==> src/rtl/rx_deserializer_if.sv <==
// Link-side bundle of the receive deserializer: serial line in, word handshake out to the Core.
// Optional err_count exists only when RX_ERRCNT_EN is defined.
interface rx_deserializer_if #(
  parameter int unsigned DataW = 32
);
  logic             s_data;
  logic             rx_ready;
  logic             rx_error;
  logic [DataW-1:0] rx_data;
  logic             rx_data_valid;
  logic             rx_data_ack;
`ifdef RX_ERRCNT_EN
  logic [7:0]       err_count;

  modport master (
    input  s_data, rx_data_ack,
    output rx_ready, rx_error, rx_data, rx_data_valid, err_count
  );
  modport slave (
    output s_data, rx_data_ack,
    input  rx_ready, rx_error, rx_data, rx_data_valid, err_count
  );
`else
  modport master (
    input  s_data, rx_data_ack,
    output rx_ready, rx_error, rx_data, rx_data_valid
  );
  modport slave (
    output s_data, rx_data_ack,
    input  rx_ready, rx_error, rx_data, rx_data_valid
  );
`endif
endinterface

==> src/rtl/rx_deserializer.sv <==
// Serial link receiver: start-sequence hunt, 1-unstuffing, odd-parity check, valid/ack word handoff.
// Define RX_ERRCNT_EN to add a saturating 8-bit error counter on link.err_count.
module rx_deserializer #(
  parameter int unsigned DataW    = 32,
  parameter int unsigned StartLen = 5,
  parameter int unsigned StuffRun = 4
) (
  input logic               clk_s,
  input logic               rst,
  rx_deserializer_if.master link
);

  localparam int unsigned FrameLen = DataW + 1;

  typedef enum logic [1:0] {StIdle, StData, StCheck, StHold} state_e;

  state_e           state_q, state_d;
  logic [2:0]       zrun_q, zrun_d;
  logic [5:0]       bit_cnt_q, bit_cnt_d;
  logic [2:0]       zero_cnt_q, zero_cnt_d;
  logic [DataW:0]   shift_q, shift_d;
  logic [DataW:0]   shift_in;
  logic [DataW:0]   frame;
  logic             frame_done;
  logic             ready_q, ready_d;
  logic             error_q, error_d;
  logic             valid_q, valid_d;
  logic [DataW-1:0] data_q, data_d;

  always_ff @(posedge clk_s or posedge rst) begin
    if (rst) begin
      state_q    <= StIdle;
      zrun_q     <= '0;
      bit_cnt_q  <= '0;
      zero_cnt_q <= '0;
      shift_q    <= '0;
      ready_q    <= 1'b1;
      error_q    <= 1'b0;
      valid_q    <= 1'b0;
      data_q     <= '0;
    end else begin
      state_q    <= state_d;
      zrun_q     <= zrun_d;
      bit_cnt_q  <= bit_cnt_d;
      zero_cnt_q <= zero_cnt_d;
      shift_q    <= shift_d;
      ready_q    <= ready_d;
      error_q    <= error_d;
      valid_q    <= valid_d;
      data_q     <= data_d;
    end
  end

  always_comb begin
    state_d    = state_q;
    zrun_d     = zrun_q;
    bit_cnt_d  = bit_cnt_q;
    zero_cnt_d = zero_cnt_q;
    shift_d    = shift_q;
    valid_d    = valid_q;
    data_d     = data_q;
    error_d    = 1'b0;
    shift_in   = {shift_q[DataW-1:0], link.s_data};
    frame      = shift_q;
    frame_done = 1'b0;

    unique case (state_q)
      StIdle: begin
        if (link.s_data) begin
          zrun_d = '0;
        end else if (zrun_q == 3'(StartLen - 1)) begin
          state_d    = StData;
          zrun_d     = '0;
          bit_cnt_d  = '0;
          zero_cnt_d = '0;
        end else begin
          zrun_d = zrun_q + 3'd1;
        end
      end
      StData: begin
        if (zero_cnt_q == 3'(StuffRun)) begin
          zero_cnt_d = '0;
          if (!link.s_data) begin
            error_d = 1'b1;
            state_d = StIdle;
          end else if (bit_cnt_q == 6'(FrameLen)) begin
            // Trailing stuff bit after a parity-completed zero run.
            frame_done = 1'b1;
          end
        end else begin
          shift_d    = shift_in;
          bit_cnt_d  = bit_cnt_q + 6'd1;
          zero_cnt_d = link.s_data ? 3'd0 : zero_cnt_q + 3'd1;
          if (bit_cnt_q == 6'(FrameLen - 1) && zero_cnt_d != 3'(StuffRun)) begin
            frame      = shift_in;
            frame_done = 1'b1;
          end
        end
      end
      StCheck: begin
        if (valid_q && !link.rx_data_ack) begin
          state_d = StHold;
        end else begin
          state_d = StIdle;
          valid_d = 1'b0;
        end
      end
      StHold: begin
        if (link.rx_data_ack) begin
          state_d = StIdle;
          valid_d = 1'b0;
        end
      end
      default: state_d = StIdle;
    endcase

    // Outputs land in the cycle after the last line bit, which is the CHECK cycle.
    if (frame_done) begin
      state_d = StCheck;
      if (^frame) begin
        data_d  = frame[DataW:1];
        valid_d = 1'b1;
      end else begin
        error_d = 1'b1;
      end
    end

    ready_d = (state_d == StIdle);
  end

  assign link.rx_ready      = ready_q;
  assign link.rx_error      = error_q;
  assign link.rx_data       = data_q;
  assign link.rx_data_valid = valid_q;

`ifdef RX_ERRCNT_EN
  logic [7:0] err_cnt_q;

  always_ff @(posedge clk_s or posedge rst) begin
    if (rst) begin
      err_cnt_q <= '0;
    end else if (error_d && err_cnt_q != 8'hFF) begin
      err_cnt_q <= err_cnt_q + 8'd1;
    end
  end

  assign link.err_count = err_cnt_q;
`endif

endmodule

==> src/flat_wrapper.sv <==
// flat-port wrapper written by rule: the top's interface ports become plain ports
module rx_deserializer_flat 
#(
  parameter int unsigned DataW    = 32,
  parameter int unsigned StartLen = 5,
  parameter int unsigned StuffRun = 4
)
  (clk_s, rst, link_s_data, link_rx_data_ack, link_rx_ready, link_rx_error, link_rx_data, link_rx_data_valid);
  rx_deserializer_if #(.DataW(DataW)) link_i ();
  input logic clk_s;
  input logic rst;
  input wire logic [$bits(link_i.s_data)-1:0] link_s_data;
  input wire logic [$bits(link_i.rx_data_ack)-1:0] link_rx_data_ack;
  output wire logic [$bits(link_i.rx_ready)-1:0] link_rx_ready;
  output wire logic [$bits(link_i.rx_error)-1:0] link_rx_error;
  output wire logic [$bits(link_i.rx_data)-1:0] link_rx_data;
  output wire logic [$bits(link_i.rx_data_valid)-1:0] link_rx_data_valid;
  assign link_i.s_data = link_s_data;
  assign link_i.rx_data_ack = link_rx_data_ack;
  assign link_rx_ready = link_i.rx_ready;
  assign link_rx_error = link_i.rx_error;
  assign link_rx_data = link_i.rx_data;
  assign link_rx_data_valid = link_i.rx_data_valid;
  rx_deserializer #(.DataW(DataW), .StartLen(StartLen), .StuffRun(StuffRun)) u_core (.clk_s(clk_s), .rst(rst), .link(link_i));
endmodule
==> config.mk <==
export PLATFORM = asap7
export DESIGN_NAME = rx_deserializer_flat
export DESIGN_NICKNAME = d
export VERILOG_FILES = /design/src/rtl/rx_deserializer_if.sv /design/src/rtl/rx_deserializer.sv /design/src/flat_wrapper.sv
export SDC_FILE = /design/constraint.sdc
export NUM_CORES = 1
export LEC_CHECK = 0
export BUFFER_PORTS_ARGS = -buffer_cell BUFx3_ASAP7_75t_R
export CORE_ASPECT_RATIO = 1.1
export CORE_MARGIN = 0.75
export CORE_UTILIZATION = 51
export CORNER = WC
export DETAILED_ROUTE_END_ITERATION = 10
export GPL_ROUTABILITY_DRIVEN = 0
export PLACE_DENSITY = 0.78
export SETUP_SLACK_MARGIN = 40.0
export SLEW_MARGIN = 25
export SYNTH_ARGS = -nofsm -noshare
export SYNTH_HDL_FRONTEND = slang
export SYNTH_SLANG_ARGS = --single-unit
==> constraint.sdc <==
# times in ps, capacitances in fF
create_clock -name clk_s -period 697 [get_ports clk_s]
set_clock_uncertainty 5 [all_clocks]
set_input_delay 69.7 -clock clk_s [delete_from_list [all_inputs] [get_ports clk_s]]
set_output_delay 69.7 -clock clk_s [all_outputs]
set_load 1 [all_outputs]
# Word level (Yosys, flattened, before mapping)
# Index checks and enable logic that the tools add are counted.
# classes
n_addsub	3
eq_ne	11
muxes	37
bitwise_logic	1
reduce_logical	11
# op_table
operator	n
2-to-1 mux 33 bit	3
parity 33 bit	1
2-to-1 mux 3 bit	6
2-to-1 mux 6 bit	3
2-to-1 mux 1 bit	14
2-to-1 mux 2 bit	7
== test 6 bit (second input constant)	2
one-hot mux 6 bit (2 select lines)	1
one-hot mux 2 bit (4 select lines)	1
adder 3 x 1 -> 3 bit (second input constant)	2
adder 6 x 1 -> 6 bit (second input constant)	1
== test 3 bit (second input constant)	2
one-hot mux 3 bit (2 select lines)	1
== test 2 bit (second input constant)	2
zero test 2 bit	2
!= test 2 bit (second input constant)	2
AND reduction 2 bit	2
AND reduction 4 bit	1
!= test 3 bit (second input constant)	1
AND reduction 3 bit	1
== test 2 x 1 -> 1 bit (second input constant)	1
logical AND 1 bit	2
!= test 2 x 1 -> 1 bit (second input constant)	1
one-hot mux 1 bit (2 select lines)	1
other kinds (3)	3
# word_totals
ff_bits	82
in_bits	4

# Depth between registers and ports, before layout
# Gate-level depths: netlist of run 1.
# logic_depth
word_depth	10
ltp_mapped	13
mapped_depth_nobuf	10

# Worst setup path before layout of run 1
# Ideal clock, no wire load.
# synth_path
path_kind	reg2reg
startpoint	register u_core.zero_cnt_q[0]
endpoint	register u_core.data_q[7] (netlist: u_core.link.rx_data[7])
setup_ps	34.1
arrival_time_ps	646.8
t_required_ps	657.9
setup_slack_ps	11.2
path_stages_with_launch	14
cell_sequence	DFFASRHQNx1 > INVx1 > OR3x1 > BUFx3 > BUFx2 > AND4x1 > AOI21x1 > XOR2x2 > XNOR2x1 > XNOR2x1 > XNOR2x2 > NAND2x2 > BUFx4f > OA21x2
# synth_between
elab_chain_len	9
elab_cells_between_ends	13
cone_classes	1 x add/sub; 2 x eq/ne; 7 x mux; 3 x reduce/logical
# synth_rtl
item	line_no	text
start: declaration	rx_deserializer.sv:20	logic [2:0] zero_cnt_q, zero_cnt_d;
start signal: assignment	rx_deserializer.sv:45	zero_cnt_q <= zero_cnt_d;
adder 3 x 1 -> 3 bit	rx_deserializer.sv:93	zero_cnt_d = link.s_data ? 3'd0 : zero_cnt_q + 3'd1;
2-to-1 mux 3 bit	rx_deserializer.sv:93	
!= test 3 bit	rx_deserializer.sv:94	if (bit_cnt_q == 6'(FrameLen - 1) && zero_cnt_d != 3'(StuffRun)) begin
logical AND 1 bit	rx_deserializer.sv:94	
2-to-1 mux 33 bit	rx_deserializer.sv:94	
2-to-1 mux 33 bit	rx_deserializer.sv:81	if (zero_cnt_q == 3'(StuffRun)) begin
2-to-1 mux 33 bit	rx_deserializer.sv:67	unique case (state_q)
parity 33 bit	rx_deserializer.sv:120	if (^frame) begin
AND reduction 2 bit (no line)	-	
end signal: assignment	rx_deserializer.sv:50	data_q <= data_d;
end: declaration	rx_deserializer.sv:28	logic [DataW-1:0] data_q, data_d;
# Parallel ways exist; a longest one is shown, timed or not.
# A chain may end at the register's enable or synchronous reset.

# Final worst setup path of run 1
# layout_path
startpoint	register u_core.bit_cnt_q[1]
endpoint	register u_core.data_q[8] (netlist: u_core.link.rx_data[8])
# layout_between
elab_chain_len	7
elab_cells_between_ends	13
cone_classes	2 x eq/ne; 8 x mux; 3 x reduce/logical
# layout_rtl
item	line_no	text
start: declaration	rx_deserializer.sv:19	logic [5:0] bit_cnt_q, bit_cnt_d;
start signal: assignment	rx_deserializer.sv:44	bit_cnt_q <= bit_cnt_d;
== test 6 bit	rx_deserializer.sv:94	
logical AND 1 bit	rx_deserializer.sv:94	
2-to-1 mux 33 bit	rx_deserializer.sv:94	
2-to-1 mux 33 bit	rx_deserializer.sv:81	
2-to-1 mux 33 bit	rx_deserializer.sv:67	
parity 33 bit	rx_deserializer.sv:120	
AND reduction 2 bit (no line)	-	
# Parallel ways exist; a longest one is shown, timed or not.

==> reports/results.tsv, run 1 <==
metric	value	unit
status	complete, no violations	
start_kind	register	
maxSlewHeadroom	34.5	%
fin_crit_sh	98.8	%
wl	1370	um
arrival	747	ps
synthDominantCellAreaShare	44.2	%
peakVddDrop	17.4	mV
clk_pin_slew	36	ps
drt_iter0_markers	97	
portBuffers	38	
fmax	1.45	GHz
coreArea	136	sq um
fin_total_pwr	840	uW
async_flop_share	100	%
cts_made_buffers	9	
setup_violations	0	
firstDrtPassIters	4	
synth_area_leaders	DFFASRHQNx1 (44%), AOI21x1 (10%), AND3x1 (8.5%)	
synthCells	489	
wirelength_m2	466	um
worst_pin_slew	209	ps
synth-seq-cells	82	
worstPathRequired	755	ps
detail-route-antenna-nets	0	
ys_warn_count	1	
fp.dieW	12.7	um
drc_errors	0	
synth_cell_types	29	
hold_viol	0	
p_leak	0.945	uW
worstPathMaxFanout	8	
critPathCaptureType	register	
finalSetupTns	0	ps
grt_max_degree	44	
nets	656	
row_count	45	
grt_pass1_wl	2270	um
synth.most_common_cell	DFFASRHQNx1	
grt_pass1_vias	4660	
clock_latency	94	ps
die_y	13.8	um
cts_root_buf	BUFx4	
crit_type	register to register	
grt.overflow.total	0	
hp-class	input port to async pin	
pwr_density_cell	9880	nW/um^2
clockBufferDepth	2	
initial_core_util	51.8	%
ctsHtreeMaxLevel	3	
wl_m4	115	um
syn_avg_cell_area	0.144	sq um
routed_via_density	6.71	
vias	5016	
synth_ff_type	DFFASRHQNx1	
hpwl	986	um
ys_top_cells_by_count	DFFASRHQNx1 (82), AND3x1 (68), AOI21x1 (62)	
max_cap_viol_count	0	
dieArea	175	sq um
ys_seq_area_share	44.2	%
m3WireLength	754	um
grt_usage	9.98	%
ios	39	
cts_sinks	82	
drv_slew	0	
layout-drive-gt1-share	32.1	%
cts_tree	built	
rsz0062_at_grt	true	
syn_area	70.3	sq um
syn_to_final_growth	20.9	%
wl_per_cell	1.84	um
insertedDiodeCount	0	
synth_area_leader_cell	DFFASRHQNx1	
period_minus_slack	689	ps
-- routing by layer --
| layer | global-route usage (%) | vias up | part of all wire (%) |
|---|---|---|---|
| M3 | 21.5 | 288 | 55 |
| M1 | - | 1874 | - |
| M7 | 0 | - | 0 |
| M5 | 3.11 | 0 | 2.8 |
| M6 | 0 | 0 | 0 |
| M4 | 2.01 | 45 | 8.4 |
| M2 | 21.8 | 2809 | 34 |
-- through the flow --
| stage | area [sq um] | std cells | setup slack, ps | hold slack, ps | util, % |
|---|---|---|---|---|---|
| 2_1_floorplan | 73.9 | 570 | 41.9 | 74.8 | - |
| 3_3_place_gp | 80.8 | 711 | 18.9 | 79.0 | 59.5 |
| 3_5_place_dp | 80.8 | 711 | 3.66 | 79.3 | 59.5 |
| 4_1_cts | 84.8 | 745 | 16.3 | 10.2 | 62.5 |
| 5_1_grt | 85.0 | 747 | -4.87 | 10.7 | 62.6 |
| 6_report | 85.0 | 747 | 8.42 | 12.7 | 62.6 |
-- final cells by class --
class | count | area, sq um
fillers | 689 | 50.8
multi-input cells | 324 | 34.9
inverters | 54 | 2.42
clock buffers | 15 | 1.76
flip-flops and latches | 82 | 31.1
repair buffers | 99 | 8.56
well taps | 90 | 2.62
clock inverters | 1 | 0.0729
tie cells | 82 | 3.59
-- what timing repair did --
action | CTS | global route
setup buffers | 12 | 2
pin swaps | 14 | 3
resized for setup | 21 | 1
hold buffers | 1 | 0
gates cloned | 5 | 0
hold endpoints to repair | 1 | 0
setup endpoints to repair | 33 | 33
-- registers in the layout, summed over array words and instances, names as in the netlist --
signal / flops
u_core.link.rx_data_valid: 1
u_core.link.rx_ready: 1
u_core.shift_q: 33
u_core.zero_cnt_q: 3
u_core.state_q: 2
u_core.bit_cnt_q: 6
u_core.link.rx_data: 32
u_core.zrun_q: 3
u_core.link.rx_error: 1
-- critical path, cell delays in order, from the launching register on --
cell         delay (ps)
DFFASRHQNx1         104
AND4x2               70
AND5x2               69
AND4x1               52
AO21x1               32
XNOR2x1              38
XNOR2x1              42
XNOR2x2              60
XNOR2x2              73
NAND2x2              41
BUFx6f               49
AOI21x1              20
-- cell families after synthesis --
family | Yosys count | share of synthesized area (%)
flops | 82 | 44.2
simple gates | 147 | 19.1
buf+inv | 84 | 6.72
compound gates | 129 | 19.3
other cells | 1 | 0.0622
xor+xnor | 46 | 10.6
-- worst paths after layout --
path / slack [ps] / from / end / cells after the start
max: 8 / u_core.bit_cnt_q[1]$_DFFE_PP0P_ / u_core.link.rx_data[8]$_DFFE_PP0P_ / 11
min: 13 / rst / u_core.link.rx_data[21]$_DFFE_PP0P_ / 2
max reg2reg: 8 / u_core.bit_cnt_q[1]$_DFFE_PP0P_ / u_core.link.rx_data[8]$_DFFE_PP0P_ / 11
min reg2reg: 78 / u_core.link.rx_data[12]$_DFFE_PP0P_ / u_core.link.rx_data[12]$_DFFE_PP0P_ / 1
max in group asynchronous: 497 / rst / u_core.shift_q[12]$_DFFE_PP0P_ / 3
min in group clk_s: 22 / link_s_data / u_core.link.rx_ready$_DFF_PP1_ / 3
-- layout by cell type (no fill, tap or decap), drive strengths merged, types with 3 or more instances in the layout --
master	count
AND5	3
TIEHI	82
BUF	114
AND4	12
AO21	50
XNOR2	33
OAI21	5
OR2	4
OA21	6
OR4	3
AOI21	62
AND2	33
INV	55
NOR2	6
OA211	3
NAND2	9
OR3	10
DFFASRHQN	82
AND3	68
XOR2	13
-- power breakdown --
group          internal, uW  switching [uW]
combinational           313             284
sequential              139            31.9
clock                  35.8            34.9
total                   488             351
Note: power is estimated with default switching activity, not from simulation.
==> run 2, diff against run 1 <==
- CORE_ASPECT_RATIO: 1.1 -> unset
==> run 2 against run 1 <==
Routed wire length fell by 3.5%. Count of clock-buffer cells in the layout decreased by 3. Final cell count decreased by 1.7%. Global-route usage is 0.43 points lower. Register-to-register slack better by 18 ps. Worst setup slack gained 18 ps. Die area barely moved.
==> reports/results.tsv, run 2 (synthesis results as in run 1) <==
metric	value	unit	change
cpMaxStageDelayCell	DFFASRHQNx1		
nets	647		-1.4%
max_cap_viol_count	0		unchanged
maxSlewHeadroom	38.6	%	+4.0 points
m3WireLength	703	um	-6.8%
die_y	13.2	um	-4.1%
drc_errors	0		unchanged
setup_violations	0		unchanged
reg2regPathDepth	11		unchanged
detail-route-antenna-nets	0		unchanged
grt_usage	9.56	%	-0.43 points
arrival	728	ps	-19 ps
min_from	link_rx_data_ack		
final_cell_mix	DFFASRHQNx1 (82), TIEHIx1 (82), AND3x1 (68)		
coreArea	136	sq um	+0.17%
vias	5020		+0.080%
nFillCells	696		+1.0%
grt_pass1_vias	4593		-1.4%
start_kind	register		
largest_register_ffs	33		unchanged
clock_latency	93	ps	about the same
r2r_slack	26	ps	+18 ps
wl	1330	um	-3.5%
insertedDiodeCount	0		unchanged
syn_to_final_growth	19.7	%	
slowest_delay	103	ps	about the same
finalSetupTns	0	ps	unchanged
wl_per_cell	1.81	um	-1.8%
ios	39		unchanged
hold_depth	4		
dieArea	175	sq um	about the same
grt_pass1_wl	2190	um	-3.7%
portBuffers	38		unchanged
wl_m4	135	um	+17%
status	complete, no violations		
reg2reg_to	u_core.link.rx_data[14]$_DFFE_PP0P_		
clockBufferDepth	2		unchanged
ctsHtreeMaxLevel	3		unchanged
wirelength_m2	455	um	-2.4%
grt_max_degree	48		+9.1%
layout-drive-gt1-share	30.9	%	-1.3 points
worst_pin_slew	197	ps	-12.9 ps
cts_sinks	82		unchanged
path_cells	AND4x2 > AND5x1 > AND4x1 > AOI21x1 > XNOR2x2 > XNOR2x1 > XNOR2x1 > XNOR2x2 > BUFx12f > AND3x1 > AOI21x1		
worstPathRequired	754	ps	about the same
initial_core_util	51.7	%	-0.089 points
r2r-start	u_core.bit_cnt_q[4]$_DFFE_PP0P_		
hold_end	u_core.link.rx_data_valid$_DFF_PP0_		
drv_slew	0		unchanged
rsz0062_at_grt	true		
cts_tree	built		
hp-class	input port to register		
drt_iter0_markers	143		+47%
hpwl	980	um	-0.66%
cts_made_buffers	9		unchanged
fin_crit_sh	96.3	%	-2.5 points
fp.dieW	13.2	um	+4.3%
firstDrtPassIters	4		unchanged
period_minus_slack	671	ps	-17.5 ps
worstPathMaxFanout	23		+15
fmax	1.49	GHz	+2.6%
cts_root_buf	BUFx4		
crit_type	register to register		
max_flop_register	u_core.shift_q		
grt.overflow.total	0		unchanged
row_count	43		-4.4%
hold_viol	0		unchanged
routed_via_density	6.84		+1.9%
critPathCaptureType	register		
clk_pin_slew	38	ps	about the same
==> run 2: cell types whose count changed in the layout (fill, tap and decap cells not counted), sizes merged <==
cell | previous run | this run
INV | 55 | 58
NAND2 | 9 | 8
BUF | 114 | 103
==> run 2: worst max path at each step <==
stage | cells past startpoint | start | slack, ps | end
final | 11 | u_core.bit_cnt_q[4]$_DFFE_PP0P_ | 26 | u_core.link.rx_data[14]$_DFFE_PP0P_
after global routing | 11 | u_core.state_q[1]$_DFF_PP0_ | 13 | u_core.link.rx_data[28]$_DFFE_PP0P_
after global placement | 11 | u_core.bit_cnt_q[1]$_DFFE_PP0P_ | 37 | u_core.link.rx_data[14]$_DFFE_PP0P_
after detailed placement | 11 | u_core.zero_cnt_q[0]$_DFFE_PP0P_ | 12 | u_core.link.rx_data[14]$_DFFE_PP0P_
after floorplan | 11 | u_core.bit_cnt_q[0]$_DFFE_PP0P_ | 42 | u_core.link.rx_data[7]$_DFFE_PP0P_
after CTS | 11 | u_core.bit_cnt_q[4]$_DFFE_PP0P_ | 33 | u_core.link.rx_data[14]$_DFFE_PP0P_
==> run 2: what timing repair did <==
item	CTS	global route
gates cloned	2	0
hold buffers	1	1
hold endpoints to repair	1	4
gates resized for setup	9	0
setup buffers	9	1
pin swaps	3	0
endpoints found under the setup margin	32	33
==> run 2: layer usage <==
layer	part of all wire, %	up-vias	track usage, %
M7	0	-	0
M6	0	0	0
M5	2.4	0	2.66
M4	10	40	1.88
M3	53	349	20.6
M2	34	2775	21.5
M1	-	1856	-
==> run 2: layout make-up <==
class	count	area (sq um)	area share [%]
clock buffer	12	1.37	1.63
clock inverter	4	0.292	0.347
inverter	54	2.42	2.88
multi-input combinational	323	34.6	41.1
sequential	82	31.1	36.9
tap	86	2.51	2.98
tie	82	3.59	4.26
timing repair buffer	91	8.28	9.84
==> run 2: critical path: cells and delay by family (launching register included) <==
family,cells,cell delay [ps]
xor+xnor,4,207
simple gates,4,232
compound gates,2,44
buf+inv,1,40
flops,1,103
==> run 2: per-stage QoR <==
step / cells / hold slack (ps) / instance area, sq um / setup slack (ps) / util [%]
CTS: 730 / 0.715 / 83.5 / 32.6 / 61.4
finish: 734 / 22.6 / 84.1 / 25.9 / 61.8
floorplan: 570 / 74.8 / 73.9 / 41.9 / -
global placement: 702 / 79.1 / 80.5 / 36.9 / 59.2
global route: 734 / 18.1 / 84.1 / 12.7 / 61.8
detailed placement: 702 / 79.9 / 80.5 / 12.0 / 59.2
Power of run 2 is left out: the tool's default activity adds up to more than one toggle a clock period on the data nets, which glitch-free logic cannot reach.
==> run 3, diff against run 2 <==
- CORE_MARGIN: 0.75 -> unset
==> run 3 against run 2 <==
Sequential share of layout area hardly changed. Sequential cell count unchanged. Register-to-register slack got worse by 3 ps. Via count decreased by 0.34%. First-iteration DRC count shrank 31%. Worst setup slack worse by 2.8 ps. Count of clock-buffer cells in the layout unchanged. Maximum frequency shrank 0.41%. Global-route usage fell by 0.74 points. Critical endpoint is now u_core.link.rx_data[17]$_DFFE_PP0P_. Largest cell class unchanged.
==> reports/results.tsv, run 3 (synthesis results as in run 1) <==
metric	value	unit	change
clk_pin_slew	38	ps	about the same
ctsHtreeMaxLevel	3		unchanged
start_kind	register		
fp.dieW	13.7	um	+3.8%
hp-class	input port to register		
crit_type	register to register		
hpwl	963	um	-1.7%
firstDrtPassIters	3		-1
drt_iter0_markers	99		-31%
nFillCells	663		-4.7%
grt_pass1_wl	2200	um	+0.87%
fmax	1.48	GHz	-0.41%
maxSlewHeadroom	33.4	%	-5.1 points
grt_max_degree	36		-25%
routed_via_density	6.77		-1.0%
critPathCaptureType	register		
ios	39		unchanged
clockBufferDepth	2		unchanged
highest_layer	M5		
wirelength_m2	480	um	+5.5%
portBuffers	38		unchanged
coreArea	135	sq um	-0.46%
syn_to_final_growth	19.8	%	
grt_pass1_vias	4562		-0.67%
arrival	734	ps	+6 ps
worstPathRequired	758	ps	+3 ps
max_cap_viol_count	0		unchanged
largest_register_ffs	33		unchanged
cts_made_buffers	9		unchanged
period_minus_slack	674	ps	+2.76 ps
grt_usage	8.82	%	-0.74 points
wl_per_cell	1.81	um	+0.37%
drv_slew	0		unchanged
status	complete, no violations		
cts_tree	built		
grt.overflow.total	0		unchanged
final_core_util	62.2	%	+0.36 points
nets	652		+0.77%
final_cell_mix	DFFASRHQNx1 (82), TIEHIx1 (82), AND3x1 (68)		
cts_sinks	82		unchanged
wl_m4	121	um	-10%
cts_root_buf	BUFx4		
clock_latency	93	ps	about the same
m3WireLength	705	um	+0.28%
worstPathMaxFanout	23		unchanged
worst_pin_slew	213	ps	+16.5 ps
drc_errors	0		unchanged
layout-drive-gt1-share	31.4	%	+0.53 points
insertedDiodeCount	0		unchanged
wl	1340	um	+1.1%
rsz0062_at_grt	true		
vias	5003		-0.34%
dieArea	189	sq um	+7.7%
initial_core_util	51.9	%	+0.24 points
max_flop_register	u_core.shift_q		
setup_violations	0		unchanged
fin_crit_sh	96.7	%	+0.40 points
hold_viol	0		unchanged
detail-route-antenna-nets	0		unchanged
die_y	13.7	um	+3.8%
row_count	43		unchanged
finalSetupTns	0	ps	unchanged
## run 3: cell count changes in the layout (fill, tap and decap cells not counted), sizes merged
| cell | before | now |
|---|---|---|
| BUF | 103 | 107 |
| NAND2 | 8 | 9 |
## run 3: area by class of cell
cell class / instances / area (sq um) / area share (%)
clock inverters: 4 / 0.306 / 0.363
multi-input cells: 324 / 34.7 / 41.2
repair buffers: 95 / 8.25 / 9.80
flip-flops and latches: 82 / 31.1 / 36.9
tie cells: 82 / 3.59 / 4.26
clock buffers: 12 / 1.34 / 1.59
well taps: 86 / 2.51 / 2.98
inverters: 54 / 2.42 / 2.87
## run 3: final timing paths
path / slack, ps / end / cells past startpoint / from
min in group asynchronous: 20 / u_core.link.rx_data[22]$_DFFE_PP0P_ / 3 / rst
max in group asynchronous: 492 / u_core.shift_q[3]$_DFFE_PP0P_ / 4 / rst
worst min register to register: 78 / u_core.link.rx_data[27]$_DFFE_PP0P_ / 1 / u_core.link.rx_data[27]$_DFFE_PP0P_
worst max-delay path: 23 / u_core.link.rx_data[17]$_DFFE_PP0P_ / 11 / u_core.bit_cnt_q[1]$_DFFE_PP0P_
worst min-delay path: 5 / u_core.link.rx_data_valid$_DFF_PP0_ / 3 / link_rx_data_ack
worst max register to register: 23 / u_core.link.rx_data[17]$_DFFE_PP0P_ / 11 / u_core.bit_cnt_q[1]$_DFFE_PP0P_
## run 3: stage by stage
| stage | setup slack (ps) | cells | hold slack [ps] | cell area (sq um) |
|---|---|---|---|---|
| final | 23.2 | 739 | 5.46 | 84.2 |
| after global routing | 9.60 | 739 | 0.884 | 84.2 |
| after CTS | 27.4 | 736 | 3.85 | 84.0 |
| after detailed placement | 18.9 | 707 | 78.8 | 80.8 |
| after global placement | 28.5 | 707 | 77.7 | 80.8 |
| after floorplan | 41.9 | 570 | 74.8 | 73.9 |
## run 3: repair_timing
item                                   in CTS  in global routing
resized for setup                          11                  1
gates cloned                                4                  1
setup buffers                               8                  2
setup endpoints to repair                  32                 33
endpoints found under the hold margin      15                  0
hold buffers                                1                  0
pin swaps                                   8                  2
## run 3: routing by layer
metal / global-route usage, % / up-vias
M5: 2.43 / 0
M1: - / 1868
M7: 0 / -
M2: 20.2 / 2767
M6: 0 / 0
M3: 18.7 / 331
M4: 1.58 / 37
## run 3: worst max-delay path: stages, from the launching register on
cell	delay, ps
DFFASRHQNx1	103
AND4x2	70
AND5x2	71
AND4x1	51
AO21x1	31
XNOR2x1	38
XNOR2x1	46
XNOR2x2	59
XNOR2x2	62
BUFx12f	41
AO21x1	33
OA21x2	33
Power of run 3 is left out for the same reason.
